`src/rtl/memory_access_stage_pkg.sv`:
```
// Shared pipeline definitions for the MEM stage: control bit positions,
// data-memory port FSM encodings and the MEM/WB bubble value.
package memory_access_stage_pkg;

    localparam int WB_REG_WRITE  = 1;
    localparam int WB_MEM_TO_REG = 0;
    localparam int MA_MEM_READ   = 1;
    localparam int MA_MEM_WRITE  = 0;

    localparam logic BUBBLE_REG_WRITE = 1'b0;

    typedef enum logic [1:0] {
        ST_IDLE   = 2'd0,
        ST_ACCESS = 2'd1,
        ST_DONE   = 2'd2
    } memState_t;

    function automatic logic isAccess(input logic [1:0] maCtl);
        return maCtl[MA_MEM_READ] | maCtl[MA_MEM_WRITE];
    endfunction

endpackage

```
`src/rtl/memory_access_stage_dmem_port_ctrl.sv`:
```
// Data-memory req/ack port: access FSM, timeout counter, request latches,
// read-data capture and the sticky bus-error flag.
module dmem_port_ctrl
    import memory_access_stage_pkg::*;
#(
    parameter int DATA_WIDTH     = 32,
    parameter int ADDR_WIDTH     = 32,
    parameter int TIMEOUT_CYCLES = 16
) (
    input  logic                  clk,
    input  logic                  rstN,
    input  logic                  start,
    input  logic                  isWrite,
    input  logic [ADDR_WIDTH-1:0] addrIn,
    input  logic [DATA_WIDTH-1:0] wdataIn,
    input  logic [DATA_WIDTH-1:0] memRdata,
    input  logic                  memAck,
    output logic                  memReq,
    output logic                  memWe,
    output logic [ADDR_WIDTH-1:0] memAddr,
    output logic [DATA_WIDTH-1:0] memWdata,
    output memState_t             state,
    output logic [DATA_WIDTH-1:0] readData,
    output logic                  busError
);

    localparam int CW = $clog2(TIMEOUT_CYCLES + 1);
    localparam logic [CW-1:0] CNT_LIMIT = CW'(TIMEOUT_CYCLES);
    localparam logic [CW-1:0] CNT_ONE   = CW'(1);
    localparam logic [CW-1:0] CNT_ZERO  = CW'(0);

    memState_t             stateR, stateNext;
    logic [CW-1:0]         cntR, cntNext, cntInc;
    logic                  reqNext, weNext, errNext;
    logic [ADDR_WIDTH-1:0] addrNext;
    logic [DATA_WIDTH-1:0] wdataNext, rdataNext;

    assign state  = stateR;
    assign cntInc = cntR + CNT_ONE;

    // Next-state and next-register values for the port FSM
    always_comb begin
        stateNext = stateR;
        cntNext   = cntR;
        reqNext   = memReq;
        weNext    = memWe;
        addrNext  = memAddr;
        wdataNext = memWdata;
        rdataNext = readData;
        errNext   = busError;
        case (stateR)
            ST_IDLE: begin
                if (start) begin
                    stateNext = ST_ACCESS;
                    cntNext   = CNT_ZERO;
                    reqNext   = 1'b1;
                    weNext    = isWrite;
                    addrNext  = addrIn;
                    wdataNext = wdataIn;
                end else begin
                    stateNext = ST_IDLE;
                end
            end
            ST_ACCESS: begin
                cntNext = cntInc;
                // Ack takes priority over a timeout landing on the same edge
                if (memAck) begin
                    rdataNext = memRdata;
                    reqNext   = 1'b0;
                    stateNext = ST_DONE;
                end else if (cntInc >= CNT_LIMIT) begin
                    rdataNext = {DATA_WIDTH{1'b0}};
                    reqNext   = 1'b0;
                    errNext   = 1'b1;
                    stateNext = ST_DONE;
                end else begin
                    stateNext = ST_ACCESS;
                end
            end
            ST_DONE: begin
                cntNext   = CNT_ZERO;
                stateNext = ST_IDLE;
            end
            default: begin
                cntNext   = CNT_ZERO;
                reqNext   = 1'b0;
                stateNext = ST_IDLE;
            end
        endcase
    end

    // Port state and request latches, updated on the pipeline's falling edge
    always_ff @(negedge clk or negedge rstN) begin
        if (!rstN) begin
            stateR   <= ST_IDLE;
            cntR     <= CNT_ZERO;
            memReq   <= 1'b0;
            memWe    <= 1'b0;
            memAddr  <= {ADDR_WIDTH{1'b0}};
            memWdata <= {DATA_WIDTH{1'b0}};
            readData <= {DATA_WIDTH{1'b0}};
            busError <= 1'b0;
        end else begin
            stateR   <= stateNext;
            cntR     <= cntNext;
            memReq   <= reqNext;
            memWe    <= weNext;
            memAddr  <= addrNext;
            memWdata <= wdataNext;
            readData <= rdataNext;
            busError <= errNext;
        end
    end

endmodule

```
`src/rtl/memory_access_stage.sv`:
```
// MEM pipeline stage: issues loads/stores through dmem_port_ctrl, stalls
// upstream while an access is outstanding and drives the MEM/WB register.
module memory_access_stage
    import memory_access_stage_pkg::*;
#(
    parameter int DATA_WIDTH     = 32,
    parameter int ADDR_WIDTH     = 32,
    parameter int TIMEOUT_CYCLES = 16
) (
    input  logic                  clk,
    input  logic                  rstN,
    input  logic [1:0]            writeBackControlIn,
    input  logic [1:0]            memAccessControlIn,
    input  logic [DATA_WIDTH-1:0] result,
    input  logic [DATA_WIDTH-1:0] writeData,
    input  logic [4:0]            rdIn,
    output logic                  memReq,
    output logic                  memWe,
    output logic [ADDR_WIDTH-1:0] memAddr,
    output logic [DATA_WIDTH-1:0] memWdata,
    input  logic [DATA_WIDTH-1:0] memRdata,
    input  logic                  memAck,
    output logic                  stall,
    output logic                  memWbRegWrite,
    output logic [4:0]            memWbRd,
    output logic [DATA_WIDTH-1:0] memWbData,
    output logic                  busError
);

    logic                  access;
    memState_t             portState;
    logic [DATA_WIDTH-1:0] readData;

    logic                  regWriteR, regWriteNext;
    logic                  memToRegR, memToRegNext;
    logic [4:0]            rdR, rdNext;
    logic [DATA_WIDTH-1:0] resultR, resultNext;
    logic                  wbRegWriteNext;
    logic [4:0]            wbRdNext;
    logic [DATA_WIDTH-1:0] wbDataNext;

    assign access = isAccess(memAccessControlIn);

    // Gated by rstN so upstream is released the moment reset asserts
    assign stall = rstN & (((portState == ST_IDLE) & access) | (portState == ST_ACCESS));

    dmem_port_ctrl #(
        .DATA_WIDTH     (DATA_WIDTH),
        .ADDR_WIDTH     (ADDR_WIDTH),
        .TIMEOUT_CYCLES (TIMEOUT_CYCLES)
    ) uPort (
        .clk      (clk),
        .rstN     (rstN),
        .start    (access),
        .isWrite  (memAccessControlIn[MA_MEM_WRITE]),
        .addrIn   (result[ADDR_WIDTH-1:0]),
        .wdataIn  (writeData),
        .memRdata (memRdata),
        .memAck   (memAck),
        .memReq   (memReq),
        .memWe    (memWe),
        .memAddr  (memAddr),
        .memWdata (memWdata),
        .state    (portState),
        .readData (readData),
        .busError (busError)
    );

    // Instruction latches and MEM/WB next values, including the writeback mux
    always_comb begin
        regWriteNext   = regWriteR;
        memToRegNext   = memToRegR;
        rdNext         = rdR;
        resultNext     = resultR;
        wbRegWriteNext = memWbRegWrite;
        wbRdNext       = memWbRd;
        wbDataNext     = memWbData;
        case (portState)
            ST_IDLE: begin
                if (access) begin
                    regWriteNext   = writeBackControlIn[WB_REG_WRITE];
                    memToRegNext   = writeBackControlIn[WB_MEM_TO_REG];
                    rdNext         = rdIn;
                    resultNext     = result;
                    wbRegWriteNext = BUBBLE_REG_WRITE;
                end else begin
                    wbRegWriteNext = writeBackControlIn[WB_REG_WRITE];
                    wbRdNext       = rdIn;
                    wbDataNext     = result;
                end
            end
            ST_ACCESS: begin
                wbRegWriteNext = BUBBLE_REG_WRITE;
            end
            ST_DONE: begin
                wbRegWriteNext = regWriteR;
                wbRdNext       = rdR;
                wbDataNext     = memToRegR ? readData : resultR;
            end
            default: begin
                wbRegWriteNext = BUBBLE_REG_WRITE;
            end
        endcase
    end

    // MEM/WB register and latched instruction fields
    always_ff @(negedge clk or negedge rstN) begin
        if (!rstN) begin
            regWriteR     <= 1'b0;
            memToRegR     <= 1'b0;
            rdR           <= 5'd0;
            resultR       <= {DATA_WIDTH{1'b0}};
            memWbRegWrite <= 1'b0;
            memWbRd       <= 5'd0;
            memWbData     <= {DATA_WIDTH{1'b0}};
        end else begin
            regWriteR     <= regWriteNext;
            memToRegR     <= memToRegNext;
            rdR           <= rdNext;
            resultR       <= resultNext;
            memWbRegWrite <= wbRegWriteNext;
            memWbRd       <= wbRdNext;
            memWbData     <= wbDataNext;
        end
    end

endmodule

```
`config.mk`:
```
export PLATFORM = asap7
export DESIGN_NAME = memory_access_stage
export DESIGN_NICKNAME = d
export VERILOG_FILES = /design/src/rtl/memory_access_stage_pkg.sv /design/src/rtl/memory_access_stage_dmem_port_ctrl.sv /design/src/rtl/memory_access_stage.sv
export SDC_FILE = /design/constraint.sdc
export NUM_CORES = 1
export LEC_CHECK = 0
export ABC_CLOCK_PERIOD_IN_PS = 275
export BUFFER_PORTS_ARGS = -buffer_cell BUFx3_ASAP7_75t_R
export CORE_UTILIZATION = 30
export CORNER = TC
export CTS_CLUSTER_DIAMETER = 25
export CTS_CLUSTER_SIZE = 10
export DETAILED_ROUTE_END_ITERATION = 8
export GPL_TIMING_DRIVEN = 1
export SKIP_CTS_REPAIR_TIMING = 1
export SYNTH_ARGS = -nofsm -noshare
export SYNTH_HDL_FRONTEND = slang
export SYNTH_SLANG_ARGS = --single-unit
```
`constraint.sdc`:
```
# times in ps, capacitances in fF
create_clock -name clk -period 275 [get_ports clk]
set_input_delay 0 -clock clk [delete_from_list [all_inputs] [get_ports clk]]
set_output_delay 0 -clock clk [all_outputs]
set_load 2 [all_outputs]
```
# --- Yosys cells after proc, flatten, opt, wreduce, memory -nomap -nowiden ---
# Cells that the tools add are included.
# Widths: inputs -> output; s select.
totals:
  register_bits: 151
  latchBits: 0
  ram_bits: 0
  romBits: 0
  input_bits: 108
  elab_cells: 54
  memories: 0
classes:
  addsub: 1
  n_mul: 0
  div_mod_pow: 0
  order_cmp: 1
  n_eq_ne: 5
  shift: 0
  mux: 19
  n_bitwise: 6
  n_reduce_logical: 8
ops:
  columns: ["operator", "n"]
  rows:
  - ["$mux 32", 4]
  - ["$pmux 32 s2", 1]
  - ["$pmux 5 s2", 2]
  - ["$mux 5", 2]
  - ["$reduce_and 2->1", 3]
  - ["$reduce_and 3->1", 2]
  - ["$add 5x1->5 const B", 1]
  - ["$ge 5x5->1 const B", 1]
  - ["$mux 1", 5]
  - ["$mux 2", 2]
  - ["$ne 2x2->1 const B", 2]
  - ["$pmux 2 s2", 1]
  - ["$reduce_bool 2->1", 2]
  - ["$ne 3x2->1 const B", 1]
  - ["$pmux 1 s3", 1]
  - ["$and 1x1->1", 2]
  - ["$eq 2x1->1 const B", 1]
  - ["$eq 2x2->1 const B", 1]
  - ["$logic_not 2->1", 1]
  - ["$not 1->1", 2]
  - ["$or 1x1->1", 2]
  - ["$pmux 1 s2", 1]

# --- Longest topological paths before layout ---
# Gate-level depths: netlist of the first run.
logic_depth:
  ltp_word: 5
  depth_mapped: 7
  ltp_nobuf: 4

# --- Cells and area by module ---
# From an unflattened synthesis of the first run, not the netlist that was laid out.
hier_totals:
  hier_cells: 787
  hier_area_um2: 123.609
modules_own_cells:
  columns: ["mod", "instances", "cells_per_inst", "area_per_inst_um2", "seq_area_each_um2"]
  rows:
  - ["dmem_port_ctrl", 1, 432, 67.010, 40.182]
  - ["memory_access_stage", 1, 355, 56.600, 29.189]

==> results of run 1 <==
synthesized netlist by cell type (all sizes together), types with 2 or more instances:
cell type  instances
AND3               2
BUF               58
AOI21             33
INV              153
AND2              35
NOR2               4
AO32              35
NAND2              3
DFFASRHQN        151
OA211             37
OR2                7
OA21              75
AO21             117
OAI21             34
layout by cell type, fill, tap and decap left out, drive strengths merged:
| cell | instances |
|---|---|
| AND2 | 35 |
| DFFASRHQN | 151 |
| OR4 | 1 |
| OA211 | 37 |
| NAND2 | 3 |
| TIEHI | 151 |
| AND3 | 2 |
| OA21 | 75 |
| OAI21 | 34 |
| OR2 | 7 |
| NOR2 | 4 |
| XNOR2 | 1 |
| AOI22 | 1 |
| AO21 | 117 |
| AO32 | 35 |
| CKINVDC | 6 |
| BUF | 336 |
| INV | 307 |
| AOI21 | 33 |
final timing paths:
path | end | startpoint | slack, ps
max in group asynchronous | uPort.readData[5]$_DFFE_NN0P_ | rstN | 140
worst max register to register | memWbData[21]$_DFFE_NN0P_ | uPort.state[0]$_DFF_NN0_ | -22
worst max-delay path | stall | uPort.state[0]$_DFF_NN0_ | -132
min in group clk | uPort.memWdata[9]$_DFFE_NN0P_ | writeData[9] | 53
worst min-delay path | memWbData[27]$_DFFE_NN0P_ | rstN | 50
worst min register to register | memWbData[5]$_DFFE_NN0P_ | memWbData[5]$_DFFE_NN0P_ | 61
report_power, final:
group	internal (mW)	switching, mW	leakage [nW]	total (mW)
clock network	0.512	0.482	13.1	0.994
registers	1.12	0.155	27.5	1.28
logic	1.14	0.996	76.8	2.14
total	2.78	1.63	117	4.41
routing by layer:
metal	share of wire, %	track usage, %
M2	37	18.0
M7	0	0
M5	5.2	4.00
M3	46	16.0
M4	12	4.41
M6	0	0
logic make-up (layout without fill, tap and decap cells):
logic type / count (synthesis) / after routing
other: 1 / 151
AOI/OAI and AO/OA: 332 / 332
and+or+nand+nor: 52 / 52
buffers and inverters: 211 / 649
xor gates and xnor gates: 1 / 1
DFF: 151 / 151
per-stage QoR:
stage          power (mW)  hold slack (ps)  setup TNS [ps]  util [%]  area [µm²]
2_1_floorplan        2.79             15.6           -55.2         -         116
3_3_place_gp         3.36             57.8           -3855      39.2         138
6_report             4.41             50.5           -6818      44.7         157
3_5_place_dp         3.37             58.3           -4012      39.2         138
4_1_cts              4.25             44.1           -8168      43.1         152
5_1_grt              4.60             39.2           -8520      44.7         157
worst max-delay path: cells and delay by family (launching register included):
kind,cells,cell delay [ps]
flip-flops,1,66
buffers and inverters,2,27
AND/OR/NAND/NOR,2,45
AO/OA/AOI/OAI,1,25
state kept, by name, summed over array words and instances (netlist names):
| signal | cells |
|---|---|
| rdR | 5 |
| regWriteR | 1 |
| memWbRegWrite | 1 |
| memWbRd | 5 |
| memToRegR | 1 |
| uPort.memWdata | 32 |
| uPort.busError | 1 |
| memWbData | 32 |
| uPort.memReq | 1 |
| uPort.state | 2 |
| uPort.readData | 32 |
| uPort.cntR | 5 |
| uPort.memAddr | 32 |
| uPort.memWe | 1 |
layout make-up:
cell class                      count  area (µm²)  area share, %
Multi-Input combinational cell    385        39.7           25.2
Timing Repair Buffer              314        29.0           18.4
Sequential cell                   151        57.2           36.4
Clock buffer                       22        5.09           3.23
Tap cell                          138        4.02           2.56
Inverter                          152        6.81           4.33
Tie cell                          151        6.60           4.20
Clock inverter                    161        8.97           5.70
==> out/results.tsv, run 1 <==
metric	value	unit
status	finished, violations left	
violations	setup timing	
rsz0062_at_grt	yes	
final-max-slew-violation-count	0	
grt_util_all_layers	8.56	%
crit_chain	AND2x4 -> NAND2x2 -> INVx5 -> OA21x2 -> BUFx6f	
io_pins	214	
antenna_left	0	
rows	69	
arrival	407	ps
drcViolationCount	0	
worstPathMaxFanout	3	
wl_m3	1450	µm
synth_comb_area_leader	compound AO/OA/AOI/OAI gates	
start_kind	register	
synthSimpleGateAreaFrac	4.25	%
clk_latency	105	ps
fin_nets	1431	
required	275	ps
yosysTopAreaCell	DFFASRHQNx1	
synth_seq_cells	151	
clockBufferDepth	2	
syn2layout_area_growth	45.7	%
worstMarginPinSlew	173	ps
p_leak	117	nW
drive_above_1_share	40.3	%
synth.avg_cell_area	0.144	µm²
layout.cells.non_filler	1474	
synth_area_leaders	DFFASRHQNx1 53%, AO21x1 9.5%, OA21x2 7.1%	
n_antenna_cell	0	
crit_type	register to primary output	
r2r_cells	7	
yosysTopAreaCellShare	53.0	%
cts_buffers	17	
totalWireLength	3130	µm
fin_skew	16.8	ps
die_area	440	µm²
dr_total_vias	9536	
hold_class	input pin to asynchronous set/reset pin	
slew_headroom	45.8	%
wl_m4	363	µm
first_pass_iters	3	
port_buffers	213	
yosysWarnings	1	
grt_max_degree	70	
synth-xor-area-share	0.162	%
drt_iter0_markers	155	
wl_m2	1160	µm
synthAdderAreaFrac	0	%
vias_per_cell	6.47	
p_per_area	28000	mW/mm²
maxCapViolCount	0	
gp_congestion	0.555	
synthCells	748	
finalHoldViolCount	0	
ir_drop	6.25	mV
dpl.hpwl	2090	µm
cpPeakStageDelay	66	ps
async_reset_ff_share	100	%
synth_compound_area_share	32.1	%
path_clk_slew	10	ps
clkSinkCount	151	
syn_area	108	µm²
cts_root_buf	BUFx4	
layout_setup_ws	-132	ps
post-place-ws	-36.8	ps
die_x	21.0	µm
critPathSlowestCell	DFFASRHQNx1	
htreeDepth	4	
gr-total-overflow	0	
ys_seq_area_share	53.0	%
fillers	1958	
dp.cells	1234	
start_util	30.7	%
synth_ff_type	DFFASRHQNx1	
coreArea	352	µm²
cts_tree	done	
end_kind	primary output	
grt_pass1_vias	8935	
post_drt_wl_per_cell	2.12	µm
grt_pass1_wl	4600	µm
synth_cell_types	22	
setup_viol	162	
die_h	21.0	µm
(Power assumes the default switching activity.)
==> run 2: changes to the inputs <==
- BUFFER_PORTS_ARGS: -buffer_cell BUFx3_ASAP7_75t_R -> default
- DONT_BUFFER_PORTS: default -> 1
- SKIP_LAST_GASP: default -> 1
==> out/results.tsv, run 2 (same netlist as run 1, synthesis figures left out) <==
metric	value	unit	change
finalHoldViolCount	0		unchanged
cp-startpoint	uPort.state[0]$_DFF_NN0_		
status	finished, violations left		
clkSinkCount	151		unchanged
worstPathMaxFanout	2		-1
mostFrequentLayoutCells	200 x INVx1, 151 x DFFASRHQNx1, 151 x TIEHIx1		
total_power	4.03	mW	-8.6%
wl_m4	438	µm	+21%
timing.rr.start	uPort.state[0]$_DFF_NN0_		
port_buffers	0		-100%
clockBufferDepth	2		unchanged
first_pass_iters	4		+1
layout_setup_ws	-102	ps	+30.1 ps
io_pins	214		unchanged
arrival	377	ps	-30 ps
drcViolationCount	0		unchanged
worstMarginPinSlew	183	ps	+10.2 ps
violations	setup timing		
vias_per_cell	6.81		+5.2%
setup_viol	143		-12%
drt_iter0_markers	171		+10%
finalSetupTns	-4451	ps	+2367 ps
coreArea	352	µm²	unchanged
end_kind	primary output		
grt_pass1_vias	8007		-10%
p_per_area	29300	mW/mm²	+4.6%
layout_commonest_cell	INVx1		
drive_above_1_share	36.3	%	-4.0 points
die_area	440	µm²	unchanged
cts_root_buf	BUFx4		
rsz0062_at_grt	yes		
grt_util_all_layers	8.11	%	-0.45 points
start_kind	register		
fillers	1862		-4.9%
final-max-slew-violation-count	0		unchanged
gr-total-overflow	0		unchanged
totalWireLength	2970	µm	-5.3%
r2r_cells	7		unchanged
fin_skew	7.35	ps	-9.40 ps
critPathSlowestCell	DFFASRHQNx1		
dp.cells	1016		-18%
setup.reg_to_reg.worst_slack	-14	ps	+8 ps
slew_headroom	42.7	%	-3.2 points
wl_m2	1010	µm	-13%
dpl.hpwl	1960	µm	-6.3%
cts_buffers	17		unchanged
timing.rr.end	uPort.readData[25]$_DFFE_NN0P_		
cts_tree	done		
maxCapViolCount	0		unchanged
die_h	21.0	µm	unchanged
grt_pass1_wl	4290	µm	-6.9%
dr_total_vias	8435		-12%
post_drt_wl_per_cell	2.39	µm	+13%
ir_drop	6.04	mV	-3.4%
fin_nets	1196		-16%
wl_m3	1260	µm	-13%
layout.cells.non_filler	1239		-16%
hold_class	input pin to asynchronous set/reset pin		
syn2layout_area_growth	27.3	%	
die_x	21.0	µm	unchanged
final_util	39.1	%	-5.7 points
rows	69		unchanged
crit_chain	BUFx3 -> INVx2 -> AND2x4 -> OA21x2		
path_delay_family	flip-flops		
post-place-ws	-16.8	ps	+19.9 ps
antenna_left	0		unchanged
clk_latency	97	ps	-8 ps
gp_congestion	0.548		-1.3%
required	275	ps	about the same
n_antenna_cell	0		unchanged
start_util	30.7	%	unchanged
htreeDepth	4		unchanged
grt_max_degree	153		+120%
crit_type	register to primary output		
cpPeakStageDelay	62	ps	-4 ps
p_leak	94.6	nW	-19%
worstPathBufferInverterCount	2		unchanged
path_clk_slew	10	ps	about the same
==> run 2: final cells by class <==
class                           instances  area, µm²  area share [%]
Tie cell                              151       6.60            4.80
Sequential cell                       151       57.2            41.6
Tap cell                              138       4.02            2.93
Timing Repair Buffer                   79       8.40            6.11
Multi-Input combinational cell        385       39.8            28.9
Clock buffer                           22       5.09            3.70
Inverter                              152       8.24            5.99
Clock inverter                        161       8.14            5.92
==> run 2: power by group <==
group	total [mW]	switching, mW	leakage (nW)	internal [mW]
Clock	0.965	0.460	12.7	0.505
Sequential	1.33	0.204	27.5	1.12
Combinational	1.74	0.900	54.4	0.839
Total	4.03	1.56	94.6	2.47
==> run 2: worst max path at each step <==
stage | to | cells after the start
after floorplan | stall | 5
after global placement | uPort.memWdata[18]$_DFFE_NN0P_ | 5
after detailed placement | uPort.memWdata[18]$_DFFE_NN0P_ | 5
after CTS | stall | 4
after global routing | stall | 4
final | stall | 4
==> run 2: through the flow <==
stage	area, µm²	hold WS (ps)
final	138	19.9
after CTS	132	14.3
after global placement	119	57.2
after global routing	138	12.7
after detailed placement	119	58.2
after floorplan	116	15.6
==> run 2: worst reg2reg max path, delay by kind of cell (launching register included) <==
| kind | cells | stage delay [ps] |
|---|---|---|
| AO/OA/AOI/OAI | 2 | 77 |
| AND/OR/NAND/NOR | 1 | 19 |
| buffers and inverters | 4 | 120 |
| flip-flops | 1 | 62 |
==> run 2: metal layers <==
| metal | part of all wire, % | global-route usage (%) | vias up |
|---|---|---|---|
| M5 | 8.6 | 5.13 | 0 |
| M7 | 0 | 0 | - |
| M2 | 34 | 16.3 | 4472 |
| M3 | 43 | 14.1 | 714 |
| M1 | - | - | 3014 |
| M4 | 15 | 5.17 | 235 |
| M6 | 0 | 0 | 0 |
==> run 3: changes to the inputs <==
- ABC_CLOCK_PERIOD_IN_PS: 275 -> 465
- CORE_MARGIN: default -> 1.5
- TNS_END_PERCENT: default -> 30
- clock period: 275 -> 465 ps (I/O delays scaled with it)
==> out/results.tsv, run 3 (same netlist as run 1, synthesis figures left out) <==
metric	value	unit	change
status	finished, violations left		
violations	setup timing		
coreArea	353	µm²	+0.29%
n_antenna_cell	0		unchanged
post-place-ws	44.8	ps	+61.6 ps
wl_m4	424	µm	-3.2%
drt_iter0_markers	184		+7.6%
grt_max_degree	153		unchanged
cts_root_buf	BUFx4		
cpPeakStageDelay	62	ps	about the same
mostFrequentLayoutCells	301 x INVx1, 151 x DFFASRHQNx1, 151 x TIEHIx1		
worstPathMaxFanout	4		+2
seqCellArea	57.2	µm²	unchanged
multi_input_area	39.5	µm²	-0.66%
die_x	22.0	µm	+4.8%
layout_setup_ws	-19.9	ps	+81.9 ps
antenna_left	0		unchanged
wl_m3	1340	µm	+5.6%
clk_latency	100	ps	+3 ps
vias_per_cell	6.99		+2.7%
clkSinkCount	151		unchanged
ir_drop	3.94	mV	-35%
dp.cells	997		-1.9%
clockBufferDepth	2		unchanged
cts_buffers	17		unchanged
grt_pass1_vias	7864		-1.8%
drive_above_1_share	23.2	%	-13 points
holdPathStages	1		
start_kind	register		
dr_total_vias	8273		-1.9%
p_leak	81.4	nW	-14%
grt_util_all_layers	7.49	%	-0.62 points
post_drt_wl_per_cell	2.55	µm	+6.5%
path_delay_family	flip-flops		
htreeDepth	4		unchanged
io_pins	214		unchanged
crit_type	register to primary output		
gr-total-overflow	0		unchanged
rows	69		unchanged
end_kind	primary output		
hold_slack	57.6	ps	+37.7 ps
finalSetupTns	-19.9	ps	+4431 ps
grt_pass1_wl	4400	µm	+2.7%
r2r_cells	6		-1
layout.cells.non_filler	1183		-4.5%
fillers	1796		-3.5%
rsz0062_at_grt	yes		
crit_chain	AND2x2 -> NAND2x2 -> INVx3 -> OA21x2		
drcViolationCount	0		unchanged
start_util	30.6	%	-0.087 points
final-max-slew-violation-count	0		unchanged
worstMarginPinSlew	296	ps	+113 ps
first_pass_iters	4		unchanged
totalWireLength	3020	µm	+1.7%
arrival	485	ps	+108 ps
maxCapViolCount	0		unchanged
syn2layout_area_growth	20.1	%	
port_buffers	0		unchanged
cts_tree	done		
wl_m2	1000	µm	-0.59%
dpl.hpwl	2000	µm	+2.0%
critPathSlowestCell	DFFASRHQNx1		
fin_nets	1140		-4.7%
layout_commonest_cell	INVx1		
required	465	ps	+190 ps
die_area	483	µm²	+9.8%
fin_skew	7.99	ps	+0.638 ps
total_power	2.21	mW	-45%
finalHoldViolCount	0		unchanged
setup_viol	1		-99%
die_h	22.0	µm	+4.8%
path_clk_slew	10	ps	about the same
gp_congestion	0.539		-1.6%
hold_class	register to register		
crit_cells	4		unchanged
slew_headroom	7.36	%	-35 points
p_per_area	17100	mW/mm²	-42%
worstPathBufferInverterCount	1		-1
[run 3: cell type report]
type | count | share of cell area (%)
Tap cell | 138 | 3.10
Sequential cell | 151 | 44.1
Multi-Input combinational cell | 385 | 30.4
Timing Repair Buffer | 23 | 1.64
Clock buffer | 20 | 3.43
Tie cell | 151 | 5.09
Inverter | 152 | 5.16
Clock inverter | 163 | 7.04
[run 3: layer usage]
layer,GRT usage (%),part of all wire [%]
M2,14.4,33
M3,13.3,44
M4,4.91,14
M5,4.70,8.4
M6,0,0
M7,0,0
[run 3: final timing paths]
| path | startpoint | to | slack (ps) |
|---|---|---|---|
| setup / recovery | uPort.state[1]$_DFF_NN0_ | stall | -20 |
| hold / removal | memWbData[25]$_DFFE_NN0P_ | memWbData[25]$_DFFE_NN0P_ | 58 |
| setup reg to reg | uPort.state[1]$_DFF_NN0_ | memWbRd[4]$_DFFE_NN0P_ | 46 |
| hold reg to reg | memWbData[25]$_DFFE_NN0P_ | memWbData[25]$_DFFE_NN0P_ | 58 |
| max in group asynchronous | rstN | uPort.memAddr[8]$_DFFE_NN0P_ | 253 |
| min in group asynchronous | rstN | uPort.memWdata[3]$_DFFE_NN0P_ | 117 |
[run 3: report_power, final]
part           switching [mW]  internal, mW  total, mW
registers               0.102         0.664      0.766
clock network           0.284         0.274      0.557
logic                   0.497         0.393      0.890
total                   0.883          1.33       2.21
[run 3: through the flow]
step	area [µm²]	utilization, %
floorplan	115	-
global placement	116	32.8
detailed placement	116	32.8
CTS	129	36.6
global route	130	36.8
finish	130	36.8
